**src/rtl/ex_resolve.sv**
```systemverilog
// Execute-stage resolution: writeback FIFO, branch/jump redirect, epoch squash.
// Optional overflow trap is enabled by defining EX_RESOLVE_OVERFLOW_TRAP_EN.
module ex_resolve #(
  parameter int XLEN = 32
) (
  input  logic            clk,
  input  logic            reset,
  input  logic            in_valid,
  output logic            in_ready,
  input  logic            in_epoch,
  input  logic [XLEN-1:0] in_pc,
  input  logic [XLEN-1:0] in_imm,
  input  logic [4:0]      in_rd,
  input  logic            in_reg_write,
  input  logic            in_is_branch,
  input  logic            in_is_jal,
  input  logic            in_is_jalr,
  input  logic            in_is_arith,
  input  logic [XLEN-1:0] alu_result,
  input  logic            alu_zero,
  input  logic            alu_overflow,
  output logic            wb_valid,
  input  logic            wb_ready,
  output logic [4:0]      wb_rd,
  output logic [XLEN-1:0] wb_data,
  output logic            wb_we,
  output logic            redirect_valid,
  output logic [XLEN-1:0] redirect_pc,
  output logic            trap_valid,
  input  logic            trap_ack,
  output logic [XLEN-1:0] trap_pc,
  output logic            epoch
);

  typedef enum logic {RUN, TRAP} state_t;

  typedef struct packed {
    logic [4:0]      rd;
    logic [XLEN-1:0] data;
    logic            we;
  } wb_ent_t;

  state_t          state, state_nxt;
  wb_ent_t         fifo [2];
  wb_ent_t         ent;
  logic            wr_ptr, rd_ptr;
  logic [1:0]      count;
  logic            live, taken, ovf_trap, push, pop;
  logic [XLEN-1:0] tgt;

  // in_ready depends only on registered state, never on wb_ready
  assign in_ready = (state == RUN) && (count < 2'd2);
  assign live     = in_valid && in_ready && (in_epoch == epoch);
  assign taken    = in_is_jal || in_is_jalr || (in_is_branch && alu_zero);

`ifdef EX_RESOLVE_OVERFLOW_TRAP_EN
  assign ovf_trap   = live && in_is_arith && alu_overflow;
  assign trap_valid = (state == TRAP);
`else
  logic unused_ovf;
  assign unused_ovf = alu_overflow;
  assign ovf_trap   = 1'b0;
  assign trap_valid = 1'b0;
`endif

  assign push = live && !in_is_branch && !ovf_trap;
  assign pop  = wb_valid && wb_ready;
  assign tgt  = in_is_jalr ? (alu_result & ~XLEN'(1)) : (in_pc + in_imm);

  always_comb begin
    ent.rd   = in_rd;
    ent.data = (in_is_jal || in_is_jalr) ? (in_pc + XLEN'(4)) : alu_result;
    ent.we   = in_reg_write && (in_rd != 5'd0);
  end

  always_comb begin
    state_nxt = state;
    case (state)
      RUN:     if (ovf_trap) state_nxt = TRAP;
      TRAP:    if (trap_ack) state_nxt = RUN;
      default: state_nxt = RUN;
    endcase
  end

  always_ff @(posedge clk) begin
    if (reset) state <= RUN;
    else       state <= state_nxt;
  end

  always_ff @(posedge clk) begin
    if (reset) begin
      for (int k = 0; k < 2; k++) fifo[k] <= '0;
      wr_ptr         <= 1'b0;
      rd_ptr         <= 1'b0;
      count          <= 2'd0;
      epoch          <= 1'b0;
      redirect_valid <= 1'b0;
      redirect_pc    <= '0;
      trap_pc        <= '0;
    end else begin
      if (push) begin
        fifo[wr_ptr] <= ent;
        wr_ptr       <= ~wr_ptr;
      end
      if (pop) rd_ptr <= ~rd_ptr;
      case ({push, pop})
        2'b10:   count <= count + 2'd1;
        2'b01:   count <= count - 2'd1;
        default: count <= count;
      endcase
      // A trapping instruction never redirects; either event opens a new epoch
      redirect_valid <= live && taken && !ovf_trap;
      if (live && taken && !ovf_trap) redirect_pc <= tgt;
      if ((live && taken) || ovf_trap) epoch <= ~epoch;
      if (ovf_trap) trap_pc <= in_pc;
    end
  end

  assign wb_valid = (count != 2'd0);
  assign wb_rd    = fifo[rd_ptr].rd;
  assign wb_data  = fifo[rd_ptr].data;
  assign wb_we    = fifo[rd_ptr].we;

endmodule

```
**config.mk**
```make
export PLATFORM = ihp-sg13g2
export DESIGN_NAME = ex_resolve
export DESIGN_NICKNAME = d
export VERILOG_FILES = /design/src/rtl/ex_resolve.sv
export SDC_FILE = /design/constraint.sdc
export NUM_CORES = 1
export LEC_CHECK = 0
export BUFFER_PORTS_ARGS = -buffer_cell sg13g2_buf_2
export CAP_MARGIN = 20
export CORE_MARGIN = 30
export CORE_UTILIZATION = 45
export DETAILED_ROUTE_END_ITERATION = 8
export PLACE_DENSITY = 0.73
export SLEW_MARGIN = 40
export SYNTH_ARGS = -nofsm -noshare
export SYNTH_HDL_FRONTEND = slang
export SYNTH_SLANG_ARGS = --single-unit
```
**constraint.sdc**
```tcl
create_clock -name clk -period 4.9 [get_ports clk]
set_input_delay 0.245 -clock clk [delete_from_list [all_inputs] [get_ports clk]]
set_output_delay 0.245 -clock clk [all_outputs]
set_load 0.02 [all_outputs]
```
# Word level (Yosys, flattened, before mapping)
# Memory sizes are Yosys's and may differ from the RTL's. A register that Yosys moved wholly into a read port is not among the register bits.
# Cells that the tools add are included.
# word_totals
in_bits	114
mem_count	1
word_cells	50
out_inout_bits	107
mem_bits_rw	76
regBits	39
# mem_list
name	words	word_bits	read_ports	rd_clocked_by_memory_dff	wr	line	text
fifo	2	38	1	1	2	44	wb_ent_t fifo [2];
# op_classes
mux	15
order_cmp	1
n_bitwise	4
n_eq_ne	3
reduce_logical	15
addsub	4
# ops
op	count
two-way mux 32 bit	2
two-way mux 38 bit	1
OR reduction 38 bit	1
adder 32 x 3 -> 32 bit, second input constant	1
adder 32 bit	1
two-way mux 1 bit	10
logical AND 1 bit	8
nonzero test 5 bit	1
inverter 1 bit	4
case mux 2 bit (2 select lines)	1
nonzero test 2 bit	2
adder 2 x 1 -> 2 bit, second input constant	1
== test 2 x 1 -> 1 bit, second input constant	1
== test 2 bit, second input constant	1
logical OR 1 bit	2
less-than comparator 2 bit, second input constant	1
case mux 1 bit (2 select lines)	1
subtractor 2 x 1 -> 2 bit, second input constant	1
== test 1 bit	1
logical NOT 1 bit	1

# Logic depth before layout (Yosys ltp)
# depth
depth_word	10
mapped_depth	14
ltp_nobuf	10

# Worst setup path before layout
# No wires, ideal clock.
# synth_timing
path_type	input port to flip-flop
from	input port in_pc[12]
to	register redirect_pc[29]
arrival_time_ns	1.757
t_required_ns	4.778
slack_ns	3.020
stages	11
setup_time_ns	0.122
n_path_buf	1
path_cell_list	buf_4 xnor2_1 nor3_2 o21ai_1 and3_1 a221oi_1 a21o_1 a221oi_1 mux2_1 a221oi_1 nor2_1
# synth_via
elab_chain_len	2
# synth_rtl
element	line	text
start, declared	11	input logic [XLEN-1:0] in_pc,
adder 32 bit	68	assign tgt = in_is_jalr ? (alu_result & ~XLEN'(1)) : (in_pc + in_imm);
two-way mux 32 bit	68	
end signal, assigned	113	if (live && taken && !ovf_trap) redirect_pc <= tgt;
end, declared	28	output logic [XLEN-1:0] redirect_pc,
# No other way between the ends.
# A chain may end at the register's enable or synchronous reset.

==> qor.csv <==
stage,metric,value,unit
status,status,finished with violations,
status,failing checks,max-fanout violations,
drt,Iteration-0 DRC Markers,449,
critical_path,FF-to-FF path depth,13,
layout,"Area growth, synth to finish",25.25,%
critical_path,CP Launch Point,count[1]$_SDFFE_PP0P_,
floorplanning,Top Ports,221,
power_and_ir_drop,Power Total,3.158,mW
critical_path,"Top cell by count, worst path",buf_1,
synth,most common cell in the netlist,o21ai_1,
synth,Synth top cells by count,"o21ai_1, dfrbpq_1, nand2_1",
timing,fin crit period,2.259,ns
drt,via-per-instance ratio,5.575,
clock_network,Post-CTS Resized,0,
critical_path,slowest CP cell,dfrbpq_1,
timing,Final setup viols,0,
timing,RSZ-0062 raised after global routing,false,
timing,final period utilization,46.11,%
drt,WL per Instance,27.30,um
clock_network,Clock Root Buffer,buf_8,
timing,fin worst setup slack,2.641,ns
floorplanning,Die Width,242.1,um
layout,Final Util,56.75,%
timing,Worst Clk Skew,0.003892,ns
global_routing,largest net degree at the start of global routing,17,
synth,"flops & latches, synth",116,
synth,synth warn,1,
synth,cell taking the most area after synthesis,dfrbpq_1,
timing,final hold vios,0,
drt,drt drc,0,
global_routing,antenna violations before repair,0,
layout,fillers,1914,
global_routing,vias in the first global route,7948,
placement,RePlAce Congestion,0.5588,
critical_path,CP Cell Sequence,nor2_1 > nand3_1 > or2_1 > nor2_1 > nand2_1 > buf_1 > buf_1 > buf_1 > buf_1 > buf_1 > buf_1 > nand3_1 > o21ai_1,
power_and_ir_drop,Leak,984.2,nW
critical_path,Reg2Reg Setup Slack,2.64,ns
floorplanning,Initial Utilization,45.31,%
timing,actual slew at the worst max-slew pin,0.4179,ns
drt,WL final,38.01,mm
min_path,hold depth,3,
critical_path,Worst Path Arrival,2.49,ns
layout,nets,1496,
synth,"Seq/Total Area, Yosys",38.10,%
synth,Synth Area per Inst,14.19,sq um
floorplanning,DIE AREA,58600,sq um
timing,f_max,442.6,MHz
synth,post-synthesis cell type count,36,
min_path,hold path start,in_rd[2],
synth,synthesized area,14920,sq um
synth,prevailing post-synth register cell,dfrbpq_1,
critical_path,CP Data Required Time,5.13,ns
timing,hold_ws,0.08276,ns
global_routing,Overflow after GRT,0,
clock_network,Worst-Skew Late Latency,0.36,ns
global_routing,GRT Overall Usage,8.375,%
clock_network,Worst-path clk slew,0.02,ns
layout,share of post-route cells with drive strength above 1,17.39,%
synth,Post-Syn Instances,1051,
power_and_ir_drop,PwrDens,169.1,nW/um^2
clock_network,setup bufs post-CTS,0,
timing,Final TNS setup,0,ns
timing,"Slew Viols, Final",0,
critical_path,WS Path Type,flip-flop to flip-flop,
drt,DRT Pass-1 Iters,5,
critical_path,crit path capture type,flip-flop,
synth,Synth top area share,38.10,%
placement,DP Wirelength,31.89,mm
drt,via count,7761,
critical_path,CP max stage delay,0.24,ns
clock_network,TritonCTS clock tree,built,
min_path,Hold WC Path Type,primary input to flip-flop,
critical_path,CP Launch Type,flip-flop,
floorplanning,tap cells,0,
clock_network,CTS buffer count,49,
critical_path,Setup crit end,fifo[1][9]$_SDFFCE_PN0P_,
critical_path,reg2reg end,fifo[1][9]$_SDFFCE_PN0P_,
clock_network,CTS max path bufs,3,
clock_network,Post-CTS Hold Buffers,1,
timing,Worst slew margin,83.33,%
timing,max-fanout violation count,1,
clock_network,CTS Sinks,116,
job,max-cap viol count,0,
clock_network,H-tree depth,5,
global_routing,first-pass GRT wire length,55.35,mm
synth,largest cells by area after synthesis,"dfrbpq_1, o21ai_1, mux2_1",
critical_path,reg-to-reg startpoint,count[1]$_SDFFE_PP0P_,
critical_path,CP Max Fanout,8,
floorplanning,row count,48,
floorplanning,die height,242.1,um
layout,antenna diode count,0,
power_and_ir_drop,VDD IR max,3.503,mV
placement,setup slack after placement,2.399,ns
placement,IO Port Bufs,185,
drt,ANT nets after route,0,
floorplanning,Core Region,32920,sq um
==> critical path, delay by kind of cell (launching register included) <==
kind	cells	cell delay (ns)
buffers and inverters	6	1.17
DFF	1	0.24
and+or+nand+nor	6	0.67
AOI/OAI and AO/OA	1	0.05
==> worst min path at each step <==
stage                                      endpoint  slack [ns]
final                     fifo[0][35]$_SDFFCE_PN0P_        0.08
after global routing      fifo[0][35]$_SDFFCE_PN0P_        0.05
after CTS                 fifo[0][35]$_SDFFCE_PN0P_        0.05
after detailed placement           state$_SDFF_PP0_        0.27
after global placement             state$_SDFF_PP0_        0.27
after floorplan                    state$_SDFF_PP0_        0.25
==> final cells by class <==
type                    instances  area (sq um)  area share, %
clock buffers                  49          1504          8.051
tie cells                     149          1081          5.788
repair buffers                261          2239          11.98
multi-input cells             776          7953          42.57
inverters                      29         157.9         0.8449
clock inverters                12         65.32         0.3496
flip-flops and latches        116          5683          30.42
==> registers in the layout, summed over array words and instances, names as in the netlist, named ones only <==
| signal | count |
|---|---|
| fifo | 76 |
| redirect_pc | 32 |
| count | 2 |
| epoch | 1 |
| rd_ptr | 1 |
| redirect_valid | 1 |
| state | 1 |
| wr_ptr | 1 |
==> layer usage <==
layer   vias to the layer above  wire length (um)  global-route usage (%)
Metal1                     4164                 -                       -
Metal4                        0               945                       0
Metal2                     3466             19970                   20.53
Metal3                      131             17090                   13.67
Metal5                        -                 0                       0
==> layout by cell type, fill, tap and decap left out, types with 17 or more instances in the layout <==
cell	synthesis	final
and2_1	17	17
tiehi	1	116
nand3_1	49	49
dfrbpq_1	116	116
a21o_1	18	18
buf_1	100	75
nor3_1	34	34
o21ai_1	137	137
xnor2_1	58	58
buf_8	3	33
a21oi_1	59	59
buf_2	15	185
a22oi_1	18	18
nor2_1	91	91
mux2_1	48	48
tielo	1	33
xor2_1	31	31
inv_1	29	41
nand2_1	116	116
==> where the power goes <==
| group | total (mW) | switching (mW) | internal (mW) |
|---|---|---|---|
| Clock | 1.35 | 0.374 | 0.972 |
| Sequential | 1.37 | 0.0179 | 1.35 |
| Combinational | 0.442 | 0.268 | 0.173 |
==> cell families (layout without fill, tap and decap cells) <==
logic type / count (synthesis) / count (layout) / share of synthesized area, %
other: 2 / 149 / 0.09732
and+or+nand+nor: 390 / 390 / 22.39
DFF: 116 / 116 / 38.10
xor gates and xnor gates: 89 / 89 / 8.661
buffers and inverters: 157 / 351 / 8.491
muxes: 48 / 48 / 5.839
AOI/OAI and AO/OA: 249 / 249 / 16.42
==> per-stage QoR <==
stage,std cells,cell area [sq um]
finish,1392,18680
CTS,1392,18680
detailed placement,1330,17100
global route,1392,18680
floorplan,1198,15980
global placement,1330,17100
No activity file was read; power rests on OpenSTA's default activity.
